## src/rtl/gray_accum_pkg.sv

```systemverilog
// gray_accum_pkg: shared types and helpers for the Gray-code accumulator.
//   accum_state_e : controller state encoding (IDLE, ACCUM, DONE)
//   CNT_W         : width of the beat counter and out_count
//   bin2gray      : binary-to-Gray conversion; callers cast the result to their width
package gray_accum_pkg;

  typedef enum logic [1:0] {
    IDLE  = 2'd0,
    ACCUM = 2'd1,
    DONE  = 2'd2
  } accum_state_e;

  localparam int CNT_W = 8;

  function automatic logic [31:0] bin2gray(input logic [31:0] b);
    return b ^ (b >> 1);
  endfunction

endpackage

```

## src/rtl/gray_accum_if.sv

```systemverilog
// gray_accum_if: input and output handshakes of gray_accum.
//   in_valid/in_ready/in_gray : Gray-coded sums from the upstream adder
//   flush                     : single-cycle pulse closing the current result early
//   out_valid/out_ready       : result handshake
//   out_gray/out_count/out_ovf: Gray-coded total, beat count, overflow flag
// Modports: master = producer/consumer side, slave = accumulator side.
interface gray_accum_if
  import gray_accum_pkg::*;
#(
  parameter int IN_W  = 5,
  parameter int ACC_W = 8
);
  logic             in_valid;
  logic             in_ready;
  logic [IN_W-1:0]  in_gray;
  logic             flush;
  logic             out_valid;
  logic             out_ready;
  logic [ACC_W-1:0] out_gray;
  logic [CNT_W-1:0] out_count;
  logic             out_ovf;

  modport master (
    output in_valid, in_gray, flush, out_ready,
    input  in_ready, out_valid, out_gray, out_count, out_ovf
  );

  modport slave (
    input  in_valid, in_gray, flush, out_ready,
    output in_ready, out_valid, out_gray, out_count, out_ovf
  );
endinterface

```

## src/rtl/gray_accum_gray_to_bin.sv

```systemverilog
// gray_to_bin_n: combinational Gray-to-binary converter of width W.
//   gray : Gray-coded input
//   bin  : binary output; bit i is the XOR of gray[W-1:i]
module gray_to_bin_n #(
  parameter int W = 5
) (
  input  logic [W-1:0] gray,
  output logic [W-1:0] bin
);

  for (genvar i = 0; i < W; i++) begin : g_bit
    assign bin[i] = ^gray[W-1:i];
  end

endmodule

```

## src/rtl/gray_accum.sv

```systemverilog
// gray_accum: accumulates NUM_TERMS Gray-coded sums (fewer on flush) and
// presents the total in Gray code with a beat count and overflow flag.
//   clk   : rising-edge clock
//   rst_n : asynchronous active-low reset; discards any partial or pending result
//   bus   : gray_accum_if.slave carrying both handshakes, flush and result fields
// Build option GRAY_ACCUM_SAT_EN: saturate at 2^ACC_W-1 on overflow instead of wrapping.
module gray_accum
  import gray_accum_pkg::*;
#(
  parameter int IN_W      = 5,
  parameter int ACC_W     = 8,
  parameter int NUM_TERMS = 4
) (
  input logic          clk,
  input logic          rst_n,
  gray_accum_if.slave  bus
);

  accum_state_e     state, state_nxt;
  logic [ACC_W-1:0] acc, acc_nxt;
  logic [CNT_W-1:0] count, cnt_nxt;
  logic             ovf, ovf_nxt;
  logic             alive;
  logic             accept;
  logic [IN_W-1:0]  bin;
  logic [ACC_W:0]   sum;
  logic [ACC_W-1:0] og_q;
  logic [CNT_W-1:0] oc_q;
  logic             oo_q;

  // With saturation, an accumulator already at the maximum either stays there
  // (zero term) or carries again, so no separate hold flag is needed.
  function automatic logic [ACC_W-1:0] sat_or_wrap(input logic [ACC_W:0] s);
`ifdef GRAY_ACCUM_SAT_EN
    return s[ACC_W] ? {ACC_W{1'b1}} : s[ACC_W-1:0];
`else
    return s[ACC_W-1:0];
`endif
  endfunction

  gray_to_bin_n #(.W(IN_W)) u_g2b (
    .gray (bus.in_gray),
    .bin  (bin)
  );

  assign accept = bus.in_valid && bus.in_ready;
  assign sum    = {1'b0, acc} + {{(ACC_W + 1 - IN_W){1'b0}}, bin};

  // State register
  always_ff @(posedge clk or negedge rst_n) begin
    if (!rst_n) state <= IDLE;
    else        state <= state_nxt;
  end

  // Next-state and datapath update
  always_comb begin
    state_nxt = state;
    acc_nxt   = acc;
    cnt_nxt   = count;
    ovf_nxt   = ovf;
    case (state)
      IDLE, ACCUM: begin
        if (accept) begin
          acc_nxt = sat_or_wrap(sum);
          ovf_nxt = ovf | sum[ACC_W];
          cnt_nxt = count + 1'b1;
        end
        // Flush counts a same-cycle accept, so cnt_nxt is the deciding value.
        if (accept && (cnt_nxt == CNT_W'(NUM_TERMS))) state_nxt = DONE;
        else if (bus.flush && (cnt_nxt != '0))        state_nxt = DONE;
        else if (accept)                              state_nxt = ACCUM;
      end
      DONE: begin
        if (bus.out_ready) begin
          state_nxt = IDLE;
          acc_nxt   = '0;
          cnt_nxt   = '0;
          ovf_nxt   = 1'b0;
        end
      end
      default: state_nxt = IDLE;
    endcase
  end

  // Outputs derived from state; alive keeps in_ready low until the first edge after reset
  always_comb begin
    bus.in_ready  = alive && (state != DONE);
    bus.out_valid = (state == DONE);
  end

  // Accumulator and registered result fields
  always_ff @(posedge clk or negedge rst_n) begin
    if (!rst_n) begin
      acc   <= '0;
      count <= '0;
      ovf   <= 1'b0;
      alive <= 1'b0;
      og_q  <= '0;
      oc_q  <= '0;
      oo_q  <= 1'b0;
    end else begin
      acc   <= acc_nxt;
      count <= cnt_nxt;
      ovf   <= ovf_nxt;
      alive <= 1'b1;
      if ((state != DONE) && (state_nxt == DONE)) begin
        og_q <= ACC_W'(bin2gray(32'(acc_nxt)));
        oc_q <= cnt_nxt;
        oo_q <= ovf_nxt;
      end else if ((state == DONE) && (state_nxt != DONE)) begin
        og_q <= '0;
        oc_q <= '0;
        oo_q <= 1'b0;
      end
    end
  end

  assign bus.out_gray  = og_q;
  assign bus.out_count = oc_q;
  assign bus.out_ovf   = oo_q;

endmodule

```

## src/flat_wrapper.sv

```systemverilog
// flat-port wrapper written by rule: the top's interface ports become plain ports
module gray_accum_flat import gray_accum_pkg::*;
#(
  parameter int IN_W      = 5,
  parameter int ACC_W     = 8,
  parameter int NUM_TERMS = 4
)
  (clk, rst_n, bus_in_valid, bus_in_gray, bus_flush, bus_out_ready, bus_in_ready, bus_out_valid, bus_out_gray, bus_out_count, bus_out_ovf);
  gray_accum_if #(.IN_W(IN_W), .ACC_W(ACC_W)) bus_i ();
  input logic clk;
  input logic rst_n;
  input wire logic [$bits(bus_i.in_valid)-1:0] bus_in_valid;
  input wire logic [$bits(bus_i.in_gray)-1:0] bus_in_gray;
  input wire logic [$bits(bus_i.flush)-1:0] bus_flush;
  input wire logic [$bits(bus_i.out_ready)-1:0] bus_out_ready;
  output wire logic [$bits(bus_i.in_ready)-1:0] bus_in_ready;
  output wire logic [$bits(bus_i.out_valid)-1:0] bus_out_valid;
  output wire logic [$bits(bus_i.out_gray)-1:0] bus_out_gray;
  output wire logic [$bits(bus_i.out_count)-1:0] bus_out_count;
  output wire logic [$bits(bus_i.out_ovf)-1:0] bus_out_ovf;
  assign bus_i.in_valid = bus_in_valid;
  assign bus_i.in_gray = bus_in_gray;
  assign bus_i.flush = bus_flush;
  assign bus_i.out_ready = bus_out_ready;
  assign bus_in_ready = bus_i.in_ready;
  assign bus_out_valid = bus_i.out_valid;
  assign bus_out_gray = bus_i.out_gray;
  assign bus_out_count = bus_i.out_count;
  assign bus_out_ovf = bus_i.out_ovf;
  gray_accum #(.IN_W(IN_W), .ACC_W(ACC_W), .NUM_TERMS(NUM_TERMS)) u_core (.clk(clk), .rst_n(rst_n), .bus(bus_i));
endmodule
```

## config.mk

```make
export PLATFORM = ihp-sg13g2
export DESIGN_NAME = gray_accum_flat
export DESIGN_NICKNAME = d
export VERILOG_FILES = /design/src/rtl/gray_accum_pkg.sv /design/src/rtl/gray_accum_if.sv /design/src/rtl/gray_accum_gray_to_bin.sv /design/src/rtl/gray_accum.sv /design/src/flat_wrapper.sv
export SDC_FILE = /design/constraint.sdc
export NUM_CORES = 1
export LEC_CHECK = 0
export ABC_AREA = 1
export BUFFER_PORTS_ARGS = -buffer_cell sg13g2_buf_2
export CAP_MARGIN = 25
export CORE_MARGIN = 30
export CORE_UTILIZATION = 50
export CTS_CLUSTER_DIAMETER = 80
export DETAILED_ROUTE_END_ITERATION = 7
export GPL_TIMING_DRIVEN = 0
export PLACE_DENSITY = 0.72
export SYNTH_ARGS = -nofsm -noshare
export SYNTH_HDL_FRONTEND = slang
export SYNTH_SLANG_ARGS = --single-unit
export TNS_END_PERCENT = 50
```

## constraint.sdc

```tcl
create_clock -name clk -period 4.75 [get_ports clk]
set_clock_uncertainty 0.1 [all_clocks]
set_input_delay 0.95 -clock clk [delete_from_list [all_inputs] [get_ports clk]]
set_output_delay 0.95 -clock clk [all_outputs]
set_load 0.01 [all_outputs]
```

==> impl_metrics.py, run 1 <==
metrics = {
    "finish": {
        "seqCellArea_um2": 1810,
        "layout_commonest_cell": "nand2_1",
        "area_growth_pct": 13.5,
        "drive_gt1_frac": 0.149,
        "fin_nets": 304,
        "most-common-layout-cells": "nand2_1 (64), inv_1 (38), dfrbpq_1 (37)",
        "antenna_cells": 0,
        "n_fill_cell": 404,
        "final_cell_area_um2": 4030,
        "multi_input_area_um2": 1500,
    },
    "timing": {
        "tns_ns": 0,
        "hold_ws_ns": 0.191,
        "slew_headroom": 0.900,
        "fmax_ghz": 0.318,
        "period_share": 0.661,
        "drv_fanout": 0,
        "setup_viol": 0,
        "hold_viol": 0,
        "fin_crit_ns": 3.14,
        "max_slew.worst_pin.slew_ns": 0.251,
        "slew_violations": 0,
        "rsz0062_at_grt": "false",
    },
    "power_and_ir_drop": {
        "p_leak_uw": 0.201,
        "powerDensity_nw_per_um2": 256,
        "power_uw": 1030,
        "vdd_ir_drop_max_v": 0.00218,
    },
    "die": {
        "io_pins": 29,
        "start_util": 0.508,
        "core-area_um2": 6990,
        "tap_cells": 0,
        "dieArea_um2": 20800,
        "die_h_um": 144,
        "die_w_um": 144,
        "rows": 22,
    },
    "global_routing": {
        "antenna_found_initial": 0,
        "grt_pass1_wl_um": 9980,
        "grt_max_degree": 9,
        "grt_overflow": 0,
        "grt_usage": 0.0422,
        "grt_pass1_vias": 1613,
    },
    "critical_path": {
        "worst-endpoint-required_ns": 4.73,
        "worstSetupPathType": "in2reg",
        "cp.arrival_ns": 3.13,
        "start_kind": "input pin",
        "cp-end-kind": "register",
        "cp_max_fo": 8,
    },
    "place": {
        "gp_congestion": 0.491,
        "dpl-instance-area_um2": 3880,
        "dp_hpwl_um": 5070,
        "io_buffers": 28,
    },
    "synth": {
        "synth-warning-count": 1,
        "syn_nets": 254,
        "synth_area_um2": 3550,
        "avgSynthCellArea_um2": 14.5,
        "ys_seq_area_frac": 0.511,
        "synth_cells": 244,
        "yosysUniqueCellTypes": 22,
        "ys_seq_elements": 37,
    },
    "clock_tree": {
        "max-clock-path-buffers": 2,
        "tritoncts": "built",
        "cts_buffers": 9,
        "cts-resized-gates": 0,
        "clock-sinks": 37,
        "holdBufCountCts": 0,
        "clk_pin_slew_ns": 0.04,
        "clockRootBuffer": "buf_4",
        "clock_latency_ns": 0.22,
        "postCtsSetupBuffers": 0,
        "ctsHtreeMaxLevel": 3,
    },
    "min_path": {
        "hold_path.class": "reg2reg",
    },
    "detailed_routing": {
        "metal3_length_um": 2670,
        "ant_nets": 0,
        "drc": 0,
        "wl_per_cell_um": 21.4,
        "drt_iter0_markers": 58,
        "wl_um": 6330,
        "via_per_inst": 5.58,
        "metal2Wirelength_um": 3340,
        "route.vias.total": 1647,
        "dr.pass1.iters": 4,
        "wl_metal4_um": 312,
    },
    "run_status": {
        "outcome": "finished, final reports clean",
    },
    "flow_run": {
        "max-cap-violations": 0,
    },
}
layout make-up:
type	count	area share
Multi-Input combinational cell	167	0.373
Tie cell	1	0.00180
Clock inverter	3	0.00405
Sequential cell	37	0.450
Clock buffer	9	0.0324
Timing Repair Buffer	39	0.0828
Buffer	2	0.00360
Inverter	37	0.0527
path summary, 6_finish.rpt:
check | slack (ns) | cells after the start | endpoint | startpoint
min reg2reg | 0.19 | 2 | u_core.bus.out_gray[0]$_DFFE_PN0P_ | u_core.bus.out_gray[0]$_DFFE_PN0P_
min | 0.19 | 2 | u_core.bus.out_gray[0]$_DFFE_PN0P_ | u_core.bus.out_gray[0]$_DFFE_PN0P_
max | 1.61 | 19 | u_core.bus.out_count[1]$_DFFE_PN0P_ | bus_in_valid
max reg2reg | 2.10 | 19 | u_core.bus.out_count[1]$_DFFE_PN0P_ | u_core.state[1]$_DFF_PN0_
max in group asynchronous | 3.31 | 3 | u_core.acc[4]$_DFF_PN0_ | rst_n
min in group asynchronous | 0.92 | 2 | u_core.bus.out_gray[7]$_DFFE_PN0P_ | rst_n
power breakdown:
part,total [uW],switching (uW),internal (uW)
Clock,140,68.6,71.2
Combinational,330,207,123
Sequential,563,32.7,530
kinds of logic (layout without fill, tap and decap cells):
kind of cell | after synthesis | in the layout | share of synthesized area
compound gates | 40 | 40 | 0.105
xor+xnor | 16 | 16 | 0.0654
buf+inv | 39 | 90 | 0.0639
flops | 37 | 37 | 0.511
other cells | 1 | 1 | 0.00205
simple gates | 111 | 111 | 0.253
worst max-delay path, cell delays in order:
cell,delay (ns)
buf_2,0.05
inv_1,0.03
nor3_2,0.12
buf_1,0.20
nand3_1,0.20
nor2_2,0.12
nand3_1,0.13
nand2_1,0.09
nand3_1,0.10
nor3_1,0.12
and2_1,0.12
nand3b_1,0.08
nand2_1,0.07
a21oi_2,0.12
nor2_2,0.09
buf_1,0.21
inv_4,0.05
buf_1,0.16
o21ai_1,0.12
flip-flops by register name (all words and copies together) (netlist names):
signal,cells
u_core.acc,8
u_core.bus.out_count,8
u_core.bus.out_gray,8
u_core.count,8
u_core.state,2
u_core.alive,1
u_core.bus.out_ovf,1
u_core.ovf,1
through the flow:
stage	utilization	cells	setup slack, ns
3_5_place_dp	0.556	283	1.35
5_1_grt	0.577	295	1.35
4_1_cts	0.577	295	1.58
2_1_floorplan	-	244	2.08
6_report	0.577	295	1.61
3_3_place_gp	0.544	272	1.57
synth_stat cells:
cell type	number	area, um^2
nand3b_1	1	12.7
a21oi_2	1	14.5
nand2b_1	4	36.3
and2_1	2	18.1
nor2_2	3	32.7
nand3_1	21	191
nor2b_1	1	9.07
nor3_1	1	9.07
xor2_1	3	43.5
nor2_1	9	65.3
nand2_1	64	464
nor3_2	1	16.3
inv_4	2	21.8
dfrbpq_1	37	1810
nand4_1	4	43.5
a22oi_1	2	21.7
tiehi	1	7.26
buf_1	2	14.5
inv_1	35	191
xnor2_1	13	189
a21oi_1	5	45.4
o21ai_1	32	290
metal layers:
metal / GRT usage / up-vias / part of all wire
Metal1: - / 913 / -
Metal2: 0.113 / 688 / 0.53
Metal3: 0.0616 / 44 / 0.42
Metal4: 0 / 2 / 0.049
Metal5: 0 / - / 0.0014
(Power assumes the default switching activity.)
==> inputs of run 2 (changes only) <==
ABC_AREA = 0   (was 1)
PLACE_DENSITY = 0.74   (was 0.72)
clock period = 2.65 ns   (was 4.75 ns; I/O delays follow)
==> impl_metrics.py, run 2 <==
metrics = {
    "detailed_routing": {
        "drt_iter0_markers": 233,
        "wl_um": 8540,
        "ant_nets": 0,
        "dr.pass1.iters": 4,
        "route.vias.total": 2285,
        "wl_per_cell_um": 24.3,
        "via_per_inst": 6.51,
        "drc": 0,
    },
    "place": {
        "gp_congestion": 0.500,
        "dp.cells": 339,
        "dp_hpwl_um": 6590,
        "io_buffers": 28,
        "dpl-instance-area_um2": 4690,
    },
    "die": {
        "io_pins": 29,
        "die_h_um": 153,
        "die_w_um": 153,
        "core-area_um2": 8400,
        "start_util": 0.513,
        "dieArea_um2": 23400,
        "tap_cells": 0,
        "rows": 24,
    },
    "min_path": {
        "hp-start": "u_core.bus.out_count[4]$_DFFE_PN0P_",
        "holdPathEnd": "u_core.bus.out_count[4]$_DFFE_PN0P_",
        "hold_path.class": "reg2reg",
        "whs_path_depth": 2,
    },
    "clock_tree": {
        "max-clock-path-buffers": 2,
        "clockRootBuffer": "buf_4",
        "ctsHtreeMaxLevel": 3,
        "holdBufCountCts": 0,
        "postCtsSetupBuffers": 0,
        "clk_pin_slew_ns": 0.04,
        "tritoncts": "built",
        "clock_latency_ns": 0.22,
        "cts_buffers": 9,
        "clock-sinks": 37,
        "cts-resized-gates": 0,
    },
    "power_and_ir_drop": {
        "swShare": 0.316,
        "p_comb_frac": 0.369,
        "power_uw": 2040,
        "powerDensity_nw_per_um2": 421,
        "seqPwrFrac": 0.506,
        "clockPowerShare": 0.125,
        "p_sw_uw": 646,
        "vdd_ir_drop_max_v": 0.00372,
        "p_int_uw": 1400,
        "p_leak_uw": 0.244,
    },
    "finish": {
        "antenna_cells": 0,
        "fin_nets": 360,
        "final_cells": 351,
        "most-common-layout-cells": "nand2_1 (45), dfrbpq_1 (37), o21ai_1 (34)",
        "drive_gt1_frac": 0.151,
        "n_fill_cell": 470,
        "layout_commonest_cell": "nand2_1",
        "area_growth_pct": 12.4,
        "final_cell_area_um2": 4850,
    },
    "timing": {
        "slew_violations": 0,
        "slew_headroom": 0.876,
        "fmax_ghz": 0.421,
        "hold_viol": 0,
        "max_slew.worst_pin.slew_ns": 0.311,
        "rsz0062_at_grt": "false",
        "setup_viol": 0,
        "drv_fanout": 0,
        "hold_ws_ns": 0.195,
        "period_share": 0.896,
        "tns_ns": 0,
        "fin_crit_ns": 2.38,
    },
    "synth": {
        "avgSynthCellArea_um2": 14.7,
        "yosysUniqueCellTypes": 35,
        "synth_top_area_frac": 0.420,
        "syn_nets": 304,
        "synth_ff_type": "dfrbpq_1",
        "ys_seq_elements": 37,
        "synth_common_cells": "nand2_1 (45), dfrbpq_1 (37), o21ai_1 (34), nand3_1 (18), nor2_1 (16)",
        "synth_most_common_cell": "nand2_1",
        "synth_cells": 294,
        "synth-warning-count": 1,
        "ys_seq_area_frac": 0.420,
        "ys_top_cells_by_area": "dfrbpq_1 (42%), nand2_1 (7.6%), o21ai_1 (7.1%), nand3_1 (3.8%), a21oi_1 (3.2%)",
        "synth_area_um2": 4310,
        "yosysTopAreaCell": "dfrbpq_1",
    },
    "critical_path": {
        "cp.arrival_ns": 2.38,
        "worstSetupPathType": "in2reg",
        "cp-end-kind": "register",
        "start_kind": "input pin",
        "cp_max_fo": 8,
        "r2r_setup_slack_ns": 0.29,
        "reg2regPathDepth": 15,
        "worst-endpoint-required_ns": 2.66,
        "rr_startpoint": "u_core.state[1]$_DFF_PN0_",
        "r2r_end": "u_core.bus.out_gray[0]$_DFFE_PN0P_",
    },
    "global_routing": {
        "grt_usage": 0.0499,
        "grt_max_degree": 9,
        "antenna_found_initial": 0,
        "grt_overflow": 0,
        "grt_pass1_vias": 2215,
        "grt_pass1_wl_um": 13500,
    },
    "run_status": {
        "outcome": "finished, final reports clean",
    },
    "flow_run": {
        "max-cap-violations": 0,
    },
}
==> run 2: changes by cell type in the layout (fill, tap and decap cells not counted), sizes merged, moves of 7 or more <==
| cell | before | now |
|---|---|---|
| a21oi | 6 | 15 |
| a221oi | 0 | 7 |
| and2 | 2 | 9 |
| and3 | 0 | 7 |
| buf | 50 | 67 |
| inv | 40 | 20 |
| mux2 | 0 | 8 |
| nand2 | 64 | 46 |
| nor3 | 2 | 9 |
| nor4 | 0 | 8 |
==> run 2: critical path: stages <==
cell and delay, ns:
buf_2 0.09, xor2_1 0.26, xor2_1 0.25, a221oi_1 0.14, buf_4 0.11, buf_1 0.13, o21ai_1 0.15, a21o_2 0.20
nand4_1 0.27, mux2_1 0.21, nand2_2 0.04
==> run 2: cells by family (layout without fill, tap and decap cells) <==
logic type,count (synthesis),in the layout,share of synthesized area
AOI/OAI and AO/OA,64,64,0.148
xor gates and xnor gates,18,18,0.0606
buffers and inverters,30,87,0.0530
DFF,37,37,0.420
muxes,8,8,0.0349
other,1,1,0.00168
and+or+nand+nor,136,136,0.282
==> run 2: worst max-delay path by stage <==
stage	start	endpoint	slack (ns)	cells past startpoint
2_1_floorplan	bus_in_gray[4]	u_core.bus.out_gray[7]$_DFFE_PN0P_	0.54	9
3_3_place_gp	bus_in_gray[4]	u_core.bus.out_gray[7]$_DFFE_PN0P_	0.20	10
3_5_place_dp	bus_in_gray[4]	u_core.bus.out_gray[2]$_DFFE_PN0P_	0.02	11
4_1_cts	u_core.state[1]$_DFF_PN0_	u_core.bus.out_gray[0]$_DFFE_PN0P_	0.18	14
5_1_grt	bus_in_gray[4]	u_core.bus.out_gray[2]$_DFFE_PN0P_	0.08	11
6_report	bus_in_gray[4]	u_core.bus.out_gray[7]$_DFFE_PN0P_	0.27	11
==> run 2: per-layer routing <==
| metal | GRT usage | wire (um) |
|---|---|---|
| Metal2 | 0.121 | 4180 |
| Metal3 | 0.0808 | 3830 |
| Metal5 | 0 | 39 |
| Metal4 | 0.00211 | 479 |
==> run 2: area by class of cell <==
type	count	area [um^2]	area share
multi-input cells	226	2280	0.470
flip-flops and latches	37	1810	0.374
repair buffers	45	377	0.0778
plain buffers	13	132	0.0273
clock buffers	9	131	0.0269
inverters	17	96.2	0.0198
clock inverters	3	16.3	0.00337
tie cells	1	7.26	0.00150
==> run 2: power by group through the flow <==
stage / clock network (uW) / logic (uW) / registers (uW)
CTS: 262 / 757 / 1030
global placement: 0 / 706 / 1040
finish: 255 / 755 / 1030
detailed placement: 0 / 751 / 1040
global route: 281 / 845 / 1050
floorplan: 0 / 510 / 1040
==> run 2: through the flow <==
step                      utilization  setup slack (ns)
final                           0.577             0.275
after global routing            0.577            0.0845
after CTS                       0.576             0.182
after detailed placement        0.558            0.0237
after global placement          0.544             0.198
after floorplan                     -             0.541
==> inputs of run 3 (changes only) <==
ABC_AREA = 1   (was 0)
PLACE_DENSITY = 0.75   (was 0.74)
SLEW_MARGIN = 0   (was default)
==> impl_metrics.py, run 3 (synthesized netlist as in run 1, its figures left out) <==
metrics = {
    "run_status": {
        "outcome": "finished, final reports clean",
    },
    "critical_path": {
        "worstSetupPathType": "in2reg",
        "path_cells": "buf_2, inv_1, nor3_2, buf_2, nand3_1, nor2_2, nand3_1, buf_1, xnor2_1, nor3_1, and2_1, nand3b_1, nand2_1, a21oi_2, nor2_2, buf_4, inv_4, buf_2, o21ai_1",
        "crit_slowest_cell": "buf_2",
        "start_kind": "input pin",
        "slowest_delay_ns": 0.16,
        "worst-endpoint-required_ns": 2.63,
        "cp_max_fo": 8,
        "cp.arrival_ns": 2.49,
        "cpMostUsedCell": "buf_2",
        "cp-end-kind": "register",
    },
    "timing": {
        "max_slew.worst_pin.slew_ns": 0.235,
        "slew_headroom": 0.906,
        "fmax_ghz": 0.400,
        "slew_violations": 0,
        "setup_ws_ns": 0.147,
        "rsz0062_at_grt": "false",
        "setup_viol": 0,
        "period_share": 0.944,
        "drv_fanout": 0,
        "fin_crit_ns": 2.50,
        "tns_ns": 0,
        "hold_viol": 0,
    },
    "place": {
        "gp_congestion": 0.483,
        "dpl-instance-area_um2": 3880,
        "pre_cts_ws_ns": -0.375,
        "dp_hpwl_um": 5290,
        "io_buffers": 28,
    },
    "detailed_routing": {
        "dr.pass1.iters": 4,
        "drc": 0,
        "wl_metal4_um": 124,
        "ant_nets": 0,
        "via_per_inst": 5.76,
        "wl_per_cell_um": 22.8,
        "metal3_length_um": 2720,
        "route.vias.total": 1715,
        "metal2Wirelength_um": 3940,
        "wl_um": 6790,
        "drt_iter0_markers": 79,
    },
    "finish": {
        "fin_nets": 307,
        "layout_commonest_cell": "nand2_1",
        "antenna_cells": 0,
        "final_cell_area_um2": 4060,
        "area_growth_pct": 14.5,
        "drive_gt1_frac": 0.158,
        "post-route-util": 0.582,
        "most-common-layout-cells": "nand2_1 (64), inv_1 (38), dfrbpq_1 (37)",
    },
    "global_routing": {
        "grt_overflow": 0,
        "antenna_found_initial": 0,
        "grt_max_degree": 9,
        "grt_pass1_vias": 1729,
        "grt_pass1_wl_um": 10800,
        "grt_usage": 0.0451,
    },
    "power_and_ir_drop": {
        "p_leak_uw": 0.196,
        "vdd_ir_drop_max_v": 0.00315,
        "powerDensity_nw_per_um2": 464,
    },
    "clock_tree": {
        "clock-sinks": 37,
        "clk_pin_slew_ns": 0.04,
        "clock_latency_ns": 0.23,
        "max-clock-path-buffers": 2,
        "ctsHtreeMaxLevel": 3,
        "cts_buffers": 9,
        "tritoncts": "built",
        "holdBufCountCts": 0,
        "clockRootBuffer": "buf_4",
    },
    "die": {
        "die_w_um": 144,
        "start_util": 0.508,
        "rows": 22,
        "io_pins": 29,
        "die_h_um": 144,
        "tap_cells": 0,
        "core-area_um2": 6990,
        "dieArea_um2": 20800,
    },
    "min_path": {
        "hold_path.class": "reg2reg",
    },
    "flow_run": {
        "max-cap-violations": 0,
    },
}
run 3: cell types whose count changed in the layout (fill, tap and decap cells not counted), moves of 8 or more:
cell	change
a21oi_1	-10
nand2_1	+19
buf_1	-11
nor3_1	-8
inv_1	+20
run 3: layout make-up:
cell class	instances	area, um^2
Inverter	37	212
Fill cell	413	2920
Multi-Input combinational cell	167	1500
Sequential cell	37	1810
Buffer	2	14.5
Tie cell	1	7.26
Timing Repair Buffer	42	367
Clock inverter	3	16.3
Clock buffer	9	131
run 3: metrics by stage:
step	power, uW	cells	hold WS (ns)
finish	1880	298	0.193
global route	1990	298	0.210
CTS	1890	296	0.195
detailed placement	1620	283	0.183
global placement	1580	272	0.181
floorplan	1420	244	0.184
run 3: critical path: cells and delay by family:
| kind | cells | cell delay [ns] |
|---|---|---|
| simple gates | 9 | 0.95 |
| buf+inv | 7 | 0.64 |
| compound gates | 2 | 0.25 |
| xor+xnor | 1 | 0.10 |
run 3: worst paths after layout:
check / from / slack [ns] / end / cells past startpoint
max: bus_in_valid / 0.15 / u_core.bus.out_count[0]$_DFFE_PN0P_ / 19
min: u_core.bus.out_gray[0]$_DFFE_PN0P_ / 0.19 / u_core.bus.out_gray[0]$_DFFE_PN0P_ / 2
max reg2reg: u_core.state[1]$_DFF_PN0_ / 0.20 / u_core.bus.out_count[0]$_DFFE_PN0P_ / 19
min reg2reg: u_core.bus.out_gray[0]$_DFFE_PN0P_ / 0.19 / u_core.bus.out_gray[0]$_DFFE_PN0P_ / 2
max in group asynchronous: rst_n / 1.33 / u_core.bus.out_count[6]$_DFFE_PN0P_ / 4
min in group asynchronous: rst_n / 0.55 / u_core.bus.out_gray[7]$_DFFE_PN0P_ / 2
run 3: layer usage:
layer / part of all wire / up-vias / global-route usage
Metal3: 0.40 / 31 / 0.0636
Metal2: 0.58 / 770 / 0.123
Metal1: - / 914 / -
Metal5: 0 / - / 0
Metal4: 0.018 / 0 / 0.00127
run 3: report_power, final:
group | switching [uW] | internal [uW]
clock | 131 | 128
combinational | 383 | 230
sequential | 60.5 | 951
total | 574 | 1310
run 3: timing repair:
action / in CTS / in global routing
gates resized for setup: 1 / 3
endpoints found under the setup margin: 8 / 8
pin swaps: 1 / 1
setup buffers: 1 / 2
